### src/rtl/uart_pkg.sv
// Shared types and default sizing for the UART transmit arbiter.
package uart_pkg;

  typedef enum logic [1:0] {
    ST_IDLE = 2'd0,
    ST_LOAD = 2'd1,
    ST_SEND = 2'd2,
    ST_DONE = 2'd3
  } uart_arb_state_e;

  localparam int          UART_NREQ_DEF    = 4;
  localparam logic [15:0] UART_TIMEOUT_DEF = 16'hFFFF;

endpackage

### src/rtl/uart_tx_arb_if.sv
// Requester and transmitter handshake bundle; slave is the arbiter side, master the environment side.
interface uart_tx_arb_if
  import uart_pkg::*;
#(
  parameter int NREQ = UART_NREQ_DEF
) ();

  logic [NREQ-1:0]         req_valid;
  logic [8*NREQ-1:0]       req_data;
  logic [NREQ-1:0]         req_ready;
  logic                    tnsm;
  logic [7:0]              tnsm_data;
  logic                    tnsm_clr;
  logic                    busy;
  logic [$clog2(NREQ)-1:0] grant_id;
  logic                    grant_active;
  logic                    done;
  logic                    err_timeout;

  modport slave (
    input  req_valid, req_data, tnsm_clr, busy,
    output req_ready, tnsm, tnsm_data, grant_id, grant_active, done, err_timeout
  );

  modport master (
    output req_valid, req_data, tnsm_clr, busy,
    input  req_ready, tnsm, tnsm_data, grant_id, grant_active, done, err_timeout
  );

endinterface

### src/rtl/uart_rr_arbiter.sv
// Stateless round-robin pick: first set request scanning upward from last_grant+1, wrapping at NREQ.
module uart_rr_arbiter #(
  parameter int NREQ = 4
) (
  input  logic [NREQ-1:0]         req,
  input  logic [$clog2(NREQ)-1:0] last_grant,
  output logic [NREQ-1:0]         grant,
  output logic [$clog2(NREQ)-1:0] grant_idx,
  output logic                    any
);

  localparam int IW = $clog2(NREQ);

  always_comb begin
    logic [IW-1:0] idx;
    idx       = '0;
    grant     = '0;
    grant_idx = '0;
    any       = 1'b0;
    for (int i = 1; i <= NREQ; i++) begin
      idx = IW'((int'(last_grant) + i) % NREQ);
      if (!any && req[idx]) begin
        grant[idx] = 1'b1;
        grant_idx  = idx;
        any        = 1'b1;
      end
    end
  end

endmodule

### src/rtl/uart_tx_arb.sv
// Arbitrates NREQ byte requesters onto one UART transmitter; accept in IDLE, req_ready->tnsm 1 cycle.
// Backpressure: requesters wait in IDLE; LOAD stalls until tnsm_clr or TIMEOUT, SEND until busy drops.
module uart_tx_arb
  import uart_pkg::*;
#(
  parameter int          NREQ    = UART_NREQ_DEF,
  parameter logic [15:0] TIMEOUT = UART_TIMEOUT_DEF
) (
  input  logic clk,
  input  logic rst,
  uart_tx_arb_if.slave bus
);

  localparam int          IW       = $clog2(NREQ);
  localparam logic [1:0]  IDLE     = ST_IDLE;
  localparam logic [1:0]  LOAD     = ST_LOAD;
  localparam logic [1:0]  SEND     = ST_SEND;
  localparam logic [1:0]  DONE     = ST_DONE;
  localparam logic [15:0] TMO_LAST = TIMEOUT - 16'd1;

  logic [1:0]    state_q, state_d;
  logic [7:0]    data_q, data_d;
  logic [IW-1:0] grant_id_q, grant_id_d;
  logic [IW-1:0] last_grant_q, last_grant_d;
  logic [15:0]   tmo_cnt_q, tmo_cnt_d;

  logic [NREQ-1:0] arb_grant;
  logic [IW-1:0]   arb_idx;
  logic            arb_any;

  uart_rr_arbiter #(.NREQ(NREQ)) u_rr (
    .req        (bus.req_valid),
    .last_grant (last_grant_q),
    .grant      (arb_grant),
    .grant_idx  (arb_idx),
    .any        (arb_any)
  );

  // Outputs are decoded from state and forced low while rst is held, even before the reset edge.
  always_comb begin
    state_d          = state_q;
    data_d           = data_q;
    grant_id_d       = grant_id_q;
    last_grant_d     = last_grant_q;
    tmo_cnt_d        = '0;
    bus.req_ready    = '0;
    bus.tnsm         = 1'b0;
    bus.tnsm_data    = '0;
    bus.grant_active = 1'b0;
    bus.done         = 1'b0;
    bus.err_timeout  = 1'b0;
    bus.grant_id     = rst ? '0 : grant_id_q;
    if (!rst) begin
      case (state_q)
        IDLE: begin
          if (arb_any) begin
            bus.req_ready = arb_grant;
            data_d        = bus.req_data[{arb_idx, 3'b000} +: 8];
            grant_id_d    = arb_idx;
            state_d       = LOAD;
          end
        end
        LOAD: begin
          bus.tnsm         = 1'b1;
          bus.tnsm_data    = data_q;
          bus.grant_active = 1'b1;
          // An acknowledge on the last allowed cycle still counts as success.
          if (bus.tnsm_clr) begin
            state_d = SEND;
          end else if (tmo_cnt_q == TMO_LAST) begin
            bus.err_timeout = 1'b1;
            last_grant_d    = grant_id_q;
            state_d         = IDLE;
          end else begin
            tmo_cnt_d = (tmo_cnt_q == 16'hFFFF) ? tmo_cnt_q : tmo_cnt_q + 16'd1;
          end
        end
        SEND: begin
          bus.grant_active = 1'b1;
          if (!bus.busy) begin
            state_d = DONE;
          end
        end
        default: begin
          bus.done     = 1'b1;
          last_grant_d = grant_id_q;
          state_d      = IDLE;
        end
      endcase
    end
  end

  always_ff @(posedge clk) begin
    if (rst) begin
      state_q      <= IDLE;
      data_q       <= '0;
      grant_id_q   <= '0;
      last_grant_q <= IW'(NREQ - 1);
      tmo_cnt_q    <= '0;
    end else begin
      state_q      <= state_d;
      data_q       <= data_d;
      grant_id_q   <= grant_id_d;
      last_grant_q <= last_grant_d;
      tmo_cnt_q    <= tmo_cnt_d;
    end
  end

endmodule

### src/flat_wrapper.sv
// flat-port wrapper written by rule: the top's interface ports become plain ports
module uart_tx_arb_flat import uart_pkg::*;
#(
  parameter int          NREQ    = UART_NREQ_DEF,
  parameter logic [15:0] TIMEOUT = UART_TIMEOUT_DEF
)
  (clk, rst, bus_req_valid, bus_req_data, bus_tnsm_clr, bus_busy, bus_req_ready, bus_tnsm, bus_tnsm_data, bus_grant_id, bus_grant_active, bus_done, bus_err_timeout);
  uart_tx_arb_if #(.NREQ(NREQ)) bus_i ();
  input  logic clk;
  input  logic rst;
  input wire logic [$bits(bus_i.req_valid)-1:0] bus_req_valid;
  input wire logic [$bits(bus_i.req_data)-1:0] bus_req_data;
  input wire logic [$bits(bus_i.tnsm_clr)-1:0] bus_tnsm_clr;
  input wire logic [$bits(bus_i.busy)-1:0] bus_busy;
  output wire logic [$bits(bus_i.req_ready)-1:0] bus_req_ready;
  output wire logic [$bits(bus_i.tnsm)-1:0] bus_tnsm;
  output wire logic [$bits(bus_i.tnsm_data)-1:0] bus_tnsm_data;
  output wire logic [$bits(bus_i.grant_id)-1:0] bus_grant_id;
  output wire logic [$bits(bus_i.grant_active)-1:0] bus_grant_active;
  output wire logic [$bits(bus_i.done)-1:0] bus_done;
  output wire logic [$bits(bus_i.err_timeout)-1:0] bus_err_timeout;
  assign bus_i.req_valid = bus_req_valid;
  assign bus_i.req_data = bus_req_data;
  assign bus_i.tnsm_clr = bus_tnsm_clr;
  assign bus_i.busy = bus_busy;
  assign bus_req_ready = bus_i.req_ready;
  assign bus_tnsm = bus_i.tnsm;
  assign bus_tnsm_data = bus_i.tnsm_data;
  assign bus_grant_id = bus_i.grant_id;
  assign bus_grant_active = bus_i.grant_active;
  assign bus_done = bus_i.done;
  assign bus_err_timeout = bus_i.err_timeout;
  uart_tx_arb #(.NREQ(NREQ), .TIMEOUT(TIMEOUT)) u_core (.clk(clk), .rst(rst), .bus(bus_i));
endmodule
### config.mk
export PLATFORM = ihp-sg13g2
export DESIGN_NAME = uart_tx_arb_flat
export DESIGN_NICKNAME = d
export VERILOG_FILES = /design/src/rtl/uart_pkg.sv /design/src/rtl/uart_tx_arb_if.sv /design/src/rtl/uart_rr_arbiter.sv /design/src/rtl/uart_tx_arb.sv /design/src/flat_wrapper.sv
export SDC_FILE = /design/constraint.sdc
export NUM_CORES = 1
export LEC_CHECK = 0
export BUFFER_PORTS_ARGS = -buffer_cell sg13g2_buf_1
export CAP_MARGIN = 20
export CORE_MARGIN = 24
export CORE_UTILIZATION = 58
export DETAILED_ROUTE_END_ITERATION = 6
export PLACE_DENSITY = 0.88
export SLEW_MARGIN = 25
export SYNTH_ARGS = -nofsm -noshare
export SYNTH_HDL_FRONTEND = slang
export SYNTH_SLANG_ARGS = --single-unit
export TNS_END_PERCENT = 5
### constraint.sdc
create_clock -name clk -period 2.95 [get_ports clk]
set_clock_uncertainty 0.05 [all_clocks]
set_input_delay 0.885 -clock clk [delete_from_list [all_inputs] [get_ports clk]]
set_output_delay 0.885 -clock clk [all_outputs]
set_load 0.02 [all_outputs]
# Yosys cells after proc, flatten, opt, wreduce, memory -nomap -nowiden
# Cells that the tools add are included.
dict set report word_totals {
  ff_bits 30
  in_bits 40
  elab_cells 103
  output_inout_bits 18
}
dict set report op_classes {
  mux 52
  bitwise 5
  addsub 5
  n_eq_ne 9
  order_cmp 8
  shifts 1
  n_reduce_logical 18
}
# cell count
set op_table {}
lappend op_table {{$eq 16x16->1 const B} 2}
lappend op_table {{$shiftx 32x6->8} 1}
lappend op_table {{$mux 4} 7}
lappend op_table {{$mux 1} 22}
lappend op_table {{$mux 2} 11}
lappend op_table {{$add 16x1->16 const B} 1}
lappend op_table {{$mux 8} 2}
lappend op_table {{$lt 2x3->1 const B} 4}
lappend op_table {{$or 4x4->4} 3}
lappend op_table {{$bmux 1 s2} 4}
lappend op_table {{$demux 1 s2} 4}
lappend op_table {{$ge 2x1->1 const B} 4}
lappend op_table {{$logic_and 1x1->1} 7}
lappend op_table {{$pmux 2 s3} 1}
lappend op_table {{$reduce_and 3->1} 2}
lappend op_table {{$add 2x1->2 const B} 2}
lappend op_table {{$add 2x2->2 const B} 2}
lappend op_table {{$ne 2x1->1 const B} 2}
lappend op_table {{$ne 2x2->1 const B} 2}
lappend op_table {{$pmux 2 s2} 1}
lappend op_table {{$reduce_or 2->1} 2}
lappend op_table {{$reduce_or 4->1} 1}
lappend op_table {{$logic_not 1->1} 3}
lappend op_table {{$ne 3x2->1 const B} 1}
lappend op_table {{other kinds (6)} 7}

# Logic depth before layout (Yosys ltp)
# Gate-level depths: netlist of run 1.
dict set report depth {
  word_depth 16
  ltp_mapped 9
  mapped_depth_nobuf 6
}

# Modules after synthesis
# Synthesis of run 1 repeated with hierarchy kept, for this count alone.
dict set report hier_totals {
  cells_unflattened 242
  area_unflattened_um2 3645.1
}
# module n_inst cells_per_inst area_each_um2 seq_area_each_um2
set by_module_without_submodules {}
lappend by_module_without_submodules {uart_tx_arb 1 205 3302.2 1469.7}
lappend by_module_without_submodules {uart_rr_arbiter 1 37 342.9 0.0}

# Least setup slack after synthesis of run 1
# Ideal clock, no wire load.
dict set report synth_path {
  kind {input -> output}
  from {input port rst}
  to {output port bus_err_timeout}
  path_slack_ps 605
  required_time_ps 2015
  cell_stages 3
  arrival_time_ps 1410
  n_path_buf 0
  cell_sequence {nor2_2 > nand2b_1 > nor2b_1}
}
dict set report synth_via {
  elab_chain_len 1
}
# element line_no
set synth_lines {}
lappend synth_lines {{start, declared} flat_wrapper.sv:10} ;# input logic rst;
lappend synth_lines {{$mux 1} uart_tx_arb.sv:53} ;# if (!rst) begin
lappend synth_lines {{end, declared} flat_wrapper.sv:21} ;# output wire logic [$bits(bus_i.err_timeout)-1:0] bus_err_timeout;
# Every way passes these cells.

# Worst setup path in the final report of run 1
# Ends and elaborated chain as after synthesis.

==> results by group, run 1 <==
Clock tree
  • H-tree Lvls: 3
  • Clk root buf: buf_4
  • Hold-fix buffers at CTS: 0
  • Num CTS Buffers: 9
  • Clock transition at the registers of the reported paths: ~0.040 ns
  • CTS sink cnt: 30
  • Post-CTS Resized: 0
  • Longest Clk Path Bufs: 2
  • TritonCTS clock tree: built
  • Worst-skew pair later-pin latency: between 0.2 and 0.25 ns
  • Postcts setup bufs: 0

Timing
  • Worst-Margin Slew: around 0.46 ns
  • Hold Vio Cnt, Final: 0
  • Max Slew Vio Count: 0
  • Worst setup margin: 0.447 ns
  • Finish-stage setup viols: 0
  • Fin Setup TNS: 0 ns
  • RSZ-0062 raised after global routing: no
  • Number of max-fanout violations in the final report: 0
  • Achievable Freq: 400 MHz
  • Final Critical Period: 2.50 ns
  • Final Cycle Share: 84.8%
  • Relative slew slack: 81.5%
  • Worst hold slack: 0.249 ns

Worst setup path
  • CP peak stage delay: 0.19 ns
  • CP required: 2.02 ns
  • CP max-delay cell: nand2b_1
  • CP Launch Type: input port
  • Crit-path cells: buf_1, nor2_2, nand2b_1, nor2b_1, buf_1
  • Worst setup EP type: output port
  • CP max FO: 7
  • Worst EP arrival: 1.57 ns
  • Most Frequent Cell on Critical Path: buf_1
  • CP Class: input port to output port

Min path
  • HP Class: register to register

Final layout
  • Nets: 363
  • Layout area overhead: 22.0%
  • Storage element area: 1470 um^2
  • Finished Cell Area: 4170 um^2
  • Area of the multi-input gates: between 1500 and 2000 um^2
  • Final Non-Filler Cells: 323
  • Antenna cell count: 0
  • Utilization after layout: around three quarters
  • Fillers: between 200 and 250
  • Share of layout cells above drive strength 1: 4.64%

Yosys
  • Compound-Gate Fraction of Synth Area: 12.9%
  • Post-synthesis cell count: 226
  • Xor and xnor area share after synthesis: 2.55%
  • Multiplexer share of the synthesized area: 6.47%
  • Synth cell types: 34
  • Sequential share of the synthesized area: between 40% and 50%
  • Synthesized flop and latch total: 30
  • Warnings from Yosys: 1
  • Main combinational cell family by area after synthesis: simple AND/OR/NAND/NOR gates
  • Mapped cell area: 3420 um^2
  • Avg Cell Area, Syn: approximately 15 um^2
  • Simple-Gate Fraction of Synth Area: 31.4%

Global route
  • First-pass GRT wire length: 11.3 mm
  • Vias in the first global route: 1852
  • Overall Global Routing Usage: under 10%
  • Metal2 Use GR: about 16%
  • Metal3 GRT Util: 10.2%
  • Initial antenna violation count: 0
  • GR Overflow Total: 0
  • Routing usage on Metal4: 0%
  • Most used routing layer: Metal2
  • Largest net degree at the start of global routing: 9

Place
  • Placed cells: between 300 and 400
  • IO buf count: 57
  • Area after DPL: 4030 um^2
  • HPWL Detailed: 5.70 mm
  • Placement Setup Slack: 0.429 ns
  • Routability cong.: between 0.5 and 0.6

Die
  • Die span in x: 125 um
  • Row Count: 19
  • Core area: 5520 um^2
  • N_taps: 0
  • # IOs: 58
  • Chip Height: 125 um
  • Initial Utilization: 62.0%
  • Die area: 15600 um^2

Power
  • Pwr/cell area: 217 nW/um^2
  • Power Total: 0.908 mW
  • VDD IR-drop max: 1280 uV
  • Leak: ~110 nW

Detailed routing
  • Via count: around 1800
  • DRT Pass-1 Iters: 4
  • Average via count per standard cell: 5.58
  • Avg WL per Cell: 21.6 um
  • Detailed-route DRC error count: 0
  • Routed WL: 6.97 mm
  • DR iter-0 viols: 110
  • Routed Antenna Nets: 0

Outcome
  • Status: complete, no violations

Run
  • Total of max-cap violations: 0
-- cell usage in the layout, fill, tap and decap left out, types with 3 or more instances in the layout --
master	netlist	final
nand2_1	16	16
nor2_1	29	29
buf_4	1	9
tiehi	1	30
nand3_1	8	8
nand2b_1	12	12
dfrbpq_1	30	30
a22oi_1	5	5
and3_1	5	5
mux2_1	8	8
inv_1	5	7
xor2_1	4	4
o21ai_1	13	13
nor3_1	13	13
nor2b_1	4	4
and2_1	10	10
buf_1	4	65
nand4_1	3	3
or2_1	6	6
a21oi_1	25	25
nor4_1	4	4
-- worst max-delay path: cells and delay by family --
kind          cells  cell delay (ns)
buf+inv           2             0.26
simple gates      3             0.43
-- path summary, 6_finish.rpt --
path	start	endpoint	slack, ns	cells after the start
setup / recovery	rst	bus_err_timeout	0.45	5
hold / removal	u_core.data_q[7]$_SDFFE_PP0P_	u_core.data_q[7]$_SDFFE_PP0P_	0.25	2
setup reg to reg	u_core.last_grant_q[1]$_SDFFE_PP1P_	u_core.data_q[0]$_SDFFE_PP0P_	1.25	8
hold reg to reg	u_core.data_q[7]$_SDFFE_PP0P_	u_core.data_q[7]$_SDFFE_PP0P_	0.25	2
-- sequential cells by signal, summed over array words and instances, names as in the netlist --
name and flops:
u_core.state_q 2, u_core.data_q 8, u_core.grant_id_q 2, u_core.tmo_cnt_q 16
u_core.last_grant_q 2
-- power breakdown --
part           switching, mW  internal, mW
registers            0.00899         0.572
logic                 0.0668        0.0524
clock network         0.0939         0.113
-- routing by layer --
metal	routed length, um	share of wire, %
Metal5	0	0
Metal4	143	2.1
Metal3	3150	45
Metal2	3670	53
-- final cells by class --
class,instances,share of cell area (%)
Clock inverter,2,0.261
Clock buffer,9,3.13
Timing Repair Buffer,66,11.9
Inverter,5,0.652
Sequential cell,30,35.2
Multi-Input combinational cell,181,43.7
Tie cell,30,5.22
-- kinds of logic (layout without fill, tap and decap cells) --
logic type             Yosys count  in the layout
AO/OA/AOI/OAI                   46             46
XOR/XNOR                         6              6
buffers and inverters           14             82
flip-flops                      30             30
multiplexers                    10             10
other                            1             30
AND/OR/NAND/NOR                119            119
-- cell usage after synthesis, drive strengths merged --
master,number,area (um^2)
a21o,1,12.7
a21oi,25,227
a221oi,2,29.0
a22oi,5,54.2
and2,10,90.7
and3,5,63.5
and4,2,29.0
buf,9,94.3
dfrbpq,30,1470
inv,5,27.2
mux2,8,145
mux4,2,76.2
nand2,16,116
nand2b,12,109
nand3,8,72.6
nand3b,1,12.7
nand4,3,32.7
nor2,31,232
nor2b,4,36.3
nor3,14,134
nor4,5,65.3
o21ai,13,118
or2,7,65.3
or4,1,14.5
tiehi,1,7.26
xnor2,2,29.0
xor2,4,58.1
(Power assumes the default switching activity.)
==> run 2: changes to the inputs <==
Settings changed: CORE_UTILIZATION 58 to 54, PLACE_DENSITY 0.88 to 0.82.
Clock period 2.95 ns to 2.6 ns, I/O delays scaled along.
==> run 2 against run 1 <==
  * Critical path depth stayed put
  * Die area is 4.5% higher
  * Largest cell class unchanged
  * Worst setup slack worse by 0.16 ns
  * Core utilization is 5.8 points lower
  * Sequential power is 14% higher
  * Cell count is 0.31% higher
  * Combinational power is 13% higher
  * Non-clock buffer count is 1 higher
  * Design area is 0.17% higher
  * First-iteration DRC count is 2.7% higher
==> results by group, run 2 (synthesized netlist as in run 1, its figures left out) <==
Outcome
  • Status: complete, no violations

Place
  • Placed cells: 313
  • HPWL Detailed: 5.91 mm
  • Placement Setup Slack: between 0.3 and 0.4 ns
  • IO buf count: 57
  • Routability cong.: 0.578

Clock tree
  • Num CTS Buffers: 9
  • Clock transition at the registers of the reported paths: 0.04 ns
  • Longest Clk Path Bufs: 2
  • Post-CTS Resized: 0
  • Clk root buf: buf_4
  • H-tree Lvls: 3
  • Hold-fix buffers at CTS: 0
  • Postcts setup bufs: 0
  • CTS sink cnt: 30
  • Worst-skew pair later-pin latency: 0.23 ns
  • TritonCTS clock tree: built

Detailed routing
  • Avg WL per Cell: ~22 um
  • DRT Pass-1 Iters: 4
  • DR iter-0 viols: 113
  • WL Metal4: 60 um
  • Average via count per standard cell: 5.57
  • Detailed-route DRC error count: 0
  • Routed WL: 7.15 mm
  • WL Metal2: 3.88 mm
  • Routed Antenna Nets: 0
  • WL Metal3: approximately 3.2 mm
  • Via count: approximately 1800

Final layout
  • Largest reg by FF count: u_core.tmo_cnt_q
  • Antenna cell count: 0
  • Most frequent cells in the layout: 66 x buf_1, 30 x dfrbpq_1, 30 x tiehi
  • Commonest non-fill, non-tap cell in the layout: buf_1
  • Layout area overhead: 22.2%
  • Max reg flops: 16
  • Final Non-Filler Cells: 324
  • Utilization after layout: 69.8%
  • Biggest regs: u_core.tmo_cnt_q (16), u_core.data_q (8)
  • Share of layout cells above drive strength 1: 4.63%
  • Nets: roughly 360

Timing
  • Fin Setup TNS: 0 ns
  • Final Critical Period: 2.32 ns
  • Finish-stage setup viols: 0
  • Achievable Freq: 432 MHz
  • Final Cycle Share: 89.1%
  • Worst setup margin: 0.284 ns
  • Max Slew Vio Count: 0
  • Worst-Margin Slew: around 0.47 ns
  • RSZ-0062 raised after global routing: no
  • Hold Vio Cnt, Final: 0
  • Relative slew slack: 81.4%
  • Number of max-fanout violations in the final report: 0

Die
  • Core area: 5990 um^2
  • Row Count: 20
  • N_taps: 0
  • Die area: between 15000 and 20000 um^2
  • # IOs: 58
  • Chip Height: 128 um
  • Die span in x: 128 um
  • Initial Utilization: a little under three fifths

Min path
  • HP Class: register to register
  • WHS Path Cells: 2

Worst setup path
  • FF-to-FF path depth: 8
  • CP Class: register to output port
  • Worst path bufs/invs: 1
  • Worst setup EP type: output port
  • Crit-path cells: nand4_1, or4_1, nor2_2, nor2b_1, buf_1
  • Flop2flop setup slack: 1.01 ns
  • Cell family with most CP delay: simple AND/OR/NAND/NOR gates
  • CP peak stage delay: 0.34 ns
  • CP required: between 1.5 and 2 ns
  • WP depth: 5
  • CP max-delay cell: or4_1
  • Worst EP arrival: 1.49 ns
  • CP max FO: 7
  • CP Launch Type: register

Power
  • Power Total: 1.03 mW
  • Pwr/cell area: 247 nW/um^2
  • Leak: 127 nW
  • VDD IR-drop max: 1310 uV

Global route
  • Overall Global Routing Usage: about 6.2%
  • Initial antenna violation count: 0
  • First-pass GRT wire length: 11.1 mm
  • Vias in the first global route: 1808
  • Largest net degree at the start of global routing: 9
  • GR Overflow Total: 0

Run
  • Total of max-cap violations: 0
[run 2: metrics by stage]
step / hold WS, ns / instance area, um^2
2_1_floorplan: 0.222 / 3630
3_3_place_gp: 0.235 / 4040
3_5_place_dp: 0.244 / 4040
4_1_cts: 0.256 / 4180
5_1_grt: 0.276 / 4180
6_report: 0.254 / 4180
[run 2: final cells by class]
cell class	count	area [um^2]
tie cells	30	218
multi-input cells	181	1820
repair buffers	67	503
fillers	320	1810
inverters	5	27.2
clock inverters	2	10.9
flip-flops and latches	30	1470
clock buffers	9	131
[run 2: worst paths after layout]
kind / end / start
worst max-delay path: bus_err_timeout / u_core.tmo_cnt_q[8]$_SDFFE_PP0N_
worst min-delay path: u_core.data_q[4]$_SDFFE_PP0P_ / u_core.data_q[4]$_SDFFE_PP0P_
worst max register to register: u_core.data_q[1]$_SDFFE_PP0P_ / u_core.last_grant_q[1]$_SDFFE_PP1P_
worst min register to register: u_core.data_q[4]$_SDFFE_PP0P_ / u_core.data_q[4]$_SDFFE_PP0P_
[run 2: report_power, final]
| part | internal (mW) | switching [mW] | total, mW |
|---|---|---|---|
| Sequential | 0.649 | 0.0110 | 0.661 |
| Combinational | 0.0598 | 0.0752 | 0.135 |
| Clock | 0.128 | 0.111 | 0.239 |
[run 2: per-layer routing]
layer   GRT usage [%]  share of wire, %  vias to the layer above
Metal1              -                 -                      985
Metal2           16.2                54                      800
Metal4              0              0.84                        0
Metal3           9.50                45                       19
Metal5              0                 0                        -
[run 2: worst register-to-register path: stages (launching register included)]
cell      delay (ns)
dfrbpq_1        0.21
buf_1           0.15
inv_1           0.09
a21oi_1         0.05
nor3_1          0.33
buf_8           0.18
buf_1           0.15
o21ai_1         0.08
a221oi_1        0.15
==> run 3: changes to the inputs <==
Settings changed: CELL_PAD_IN_SITES_DETAIL_PLACEMENT set to 1, CELL_PAD_IN_SITES_GLOBAL_PLACEMENT set to 1, CORE_UTILIZATION 54 to 41, PLACE_DENSITY 0.82 to unset, PLACE_DENSITY_LB_ADDON set to 0.1.
==> run 3 against run 2 <==
  * Worst setup slack better by 0.018 ns
  * Combinational power about the same
  * Count of clock-buffer cells in the layout unchanged
  * Sequential power is essentially flat
  * Total power rose by 0.12%
  * Non-clock buffer count is the same
  * Register-to-register slack better by 0.02 ns
  * Critical path depth did not move
  * Global-route usage down 0.56 points
  * Cell count unchanged
  * Fmax rose by 0.80%
  * Wire length is 5.3% higher
  * Largest cell class unchanged
==> results by group, run 3 (synthesized netlist as in run 1, its figures left out) <==
Outcome
  • Status: complete, no violations

Final layout
  • Nets: 364
  • Commonest non-fill, non-tap cell in the layout: buf_1
  • Max reg flops: 16
  • Final Non-Filler Cells: approximately 320
  • Share of layout cells above drive strength 1: under 10%
  • Largest reg by FF count: u_core.tmo_cnt_q
  • Most frequent cells in the layout: 67 x buf_1, 30 x dfrbpq_1, 30 x tiehi
  • Biggest regs: u_core.tmo_cnt_q (16), u_core.data_q (8)
  • Utilization after layout: 52.5%
  • Antenna cell count: 0
  • Layout area overhead: 21.7%

Power
  • Internal: 0.835 mW
  • Power share of the clock group: a little under a quarter
  • NetSw: ~0.20 mW
  • Pwr/cell area: 249 nW/um^2
  • Leak: 215 nW
  • Combinational power share: about an eighth
  • VDD IR-drop max: 2030 uV
  • Sw frac: 19.4%
  • Sequential Power Share: 63.7%

Timing
  • RSZ-0062 raised after global routing: no
  • Achievable Freq: 435 MHz
  • Worst setup margin: 0.303 ns
  • Relative slew slack: between 80% and 90%
  • Max Slew Vio Count: 0
  • Finish-stage setup viols: 0
  • Number of max-fanout violations in the final report: 0
  • Worst hold slack: 0.251 ns
  • Final Cycle Share: 88.4%
  • Worst-Margin Slew: 0.484 ns
  • Final Critical Period: 2.30 ns
  • Hold Vio Cnt, Final: 0
  • Fin Setup TNS: 0 ns

Die
  • Die area: 19400 um^2
  • # IOs: 58
  • Die span in x: about 140 um
  • Chip Height: 139 um
  • Initial Utilization: 43.2%
  • Row Count: 23
  • N_taps: 0
  • Core area: 7930 um^2

Place
  • Routability cong.: 0.531
  • HPWL Detailed: 6.11 mm
  • Placement Setup Slack: 0.288 ns
  • Placed cells: 313
  • IO buf count: 57

Worst setup path
  • Worst EP arrival: 1.47 ns
  • Worst flop-to-flop path startpoint: u_core.last_grant_q[1]$_SDFFE_PP1P_
  • Cell family with most CP delay: simple AND/OR/NAND/NOR gates
  • CP max-delay cell: or4_1
  • Worst setup EP type: output port
  • Flop2flop setup slack: 1.03 ns
  • CP Class: register to output port
  • CP peak stage delay: 0.35 ns
  • Crit-path cells: nand4_1, or4_1, nor2_2, nor2b_1, buf_1
  • CP required: 1.77 ns
  • CP startpoint: u_core.tmo_cnt_q[8]$_SDFFE_PP0N_
  • Worst path bufs/invs: 1
  • CP max FO: 7
  • CP Launch Type: register

Detailed routing
  • Routed Antenna Nets: 0
  • DR iter-0 viols: 97
  • WL Metal3: 3.22 mm
  • Via count: 1783
  • WL Metal2: 4.20 mm
  • Detailed-route DRC error count: 0
  • WL Metal4: 107 um
  • Routed WL: ~7.5 mm
  • DRT Pass-1 Iters: 4
  • Average via count per standard cell: 5.50
  • Avg WL per Cell: 23.3 um

Global route
  • First-pass GRT wire length: 12.2 mm
  • Largest net degree at the start of global routing: 9
  • Initial antenna violation count: 0
  • Overall Global Routing Usage: 5.67%
  • GR Overflow Total: 0
  • Vias in the first global route: 1966

Clock tree
  • Num CTS Buffers: 9
  • Clock transition at the registers of the reported paths: 0.04 ns
  • Postcts setup bufs: 0
  • Hold-fix buffers at CTS: 0
  • Worst-skew pair later-pin latency: about 0.22 ns
  • H-tree Lvls: 3
  • CTS sink cnt: 30
  • TritonCTS clock tree: built
  • Clk root buf: buf_4
  • Longest Clk Path Bufs: 2
  • Post-CTS Resized: 0

Min path
  • Min-delay src: u_core.data_q[2]$_SDFFE_PP0P_
  • HP Class: register to register

Run
  • Total of max-cap violations: 0
run 3: final cells by class:
type                            instances  area (um^2)
Clock buffer                            9          131
Clock inverter                          2         10.9
Fill cell                             589         3760
Inverter                                5         27.2
Multi-Input combinational cell        181         1820
Sequential cell                        30         1470
Tie cell                               30          218
Timing Repair Buffer                   67          486
run 3: power groups by stage:
stage               clock (mW)  combinational (mW)  sequential, mW
finish                   0.243               0.132           0.660
global route             0.275               0.150           0.662
CTS                      0.252               0.134           0.660
detailed placement           0               0.133           0.667
global placement             0               0.131           0.667
floorplan                    0              0.0932           0.663
run 3: worst register-to-register path: cells and delay by family (launching register included):
family,cells,stage delay [ns]
AOI/OAI and AO/OA,3,0.18
buffers and inverters,4,0.68
DFF,1,0.22
and+or+nand+nor,2,0.30
run 3: worst paths after layout:
path                                        end  cells past startpoint
setup / recovery                bus_err_timeout                      5
hold / removal    u_core.data_q[2]$_SDFFE_PP0P_                      2
setup reg to reg  u_core.data_q[1]$_SDFFE_PP0P_                      9
hold reg to reg   u_core.data_q[2]$_SDFFE_PP0P_                      2
run 3: metrics by stage:
| step | power (mW) | instance area, um^2 |
|---|---|---|
| 2_1_floorplan | 0.756 | 3630 |
| 3_3_place_gp | 0.798 | 4020 |
| 3_5_place_dp | 0.801 | 4020 |
| 4_1_cts | 1.05 | 4170 |
| 5_1_grt | 1.09 | 4170 |
| 6_report | 1.04 | 4170 |
run 3: layer usage:
layer   share of wire, %  up-vias  global-route usage, %
Metal1                 -      983                      -
Metal2                56      788                   15.2
Metal3                43       12                   8.25
Metal4               1.4        0                 0.0473
Metal5                 0        -                      0
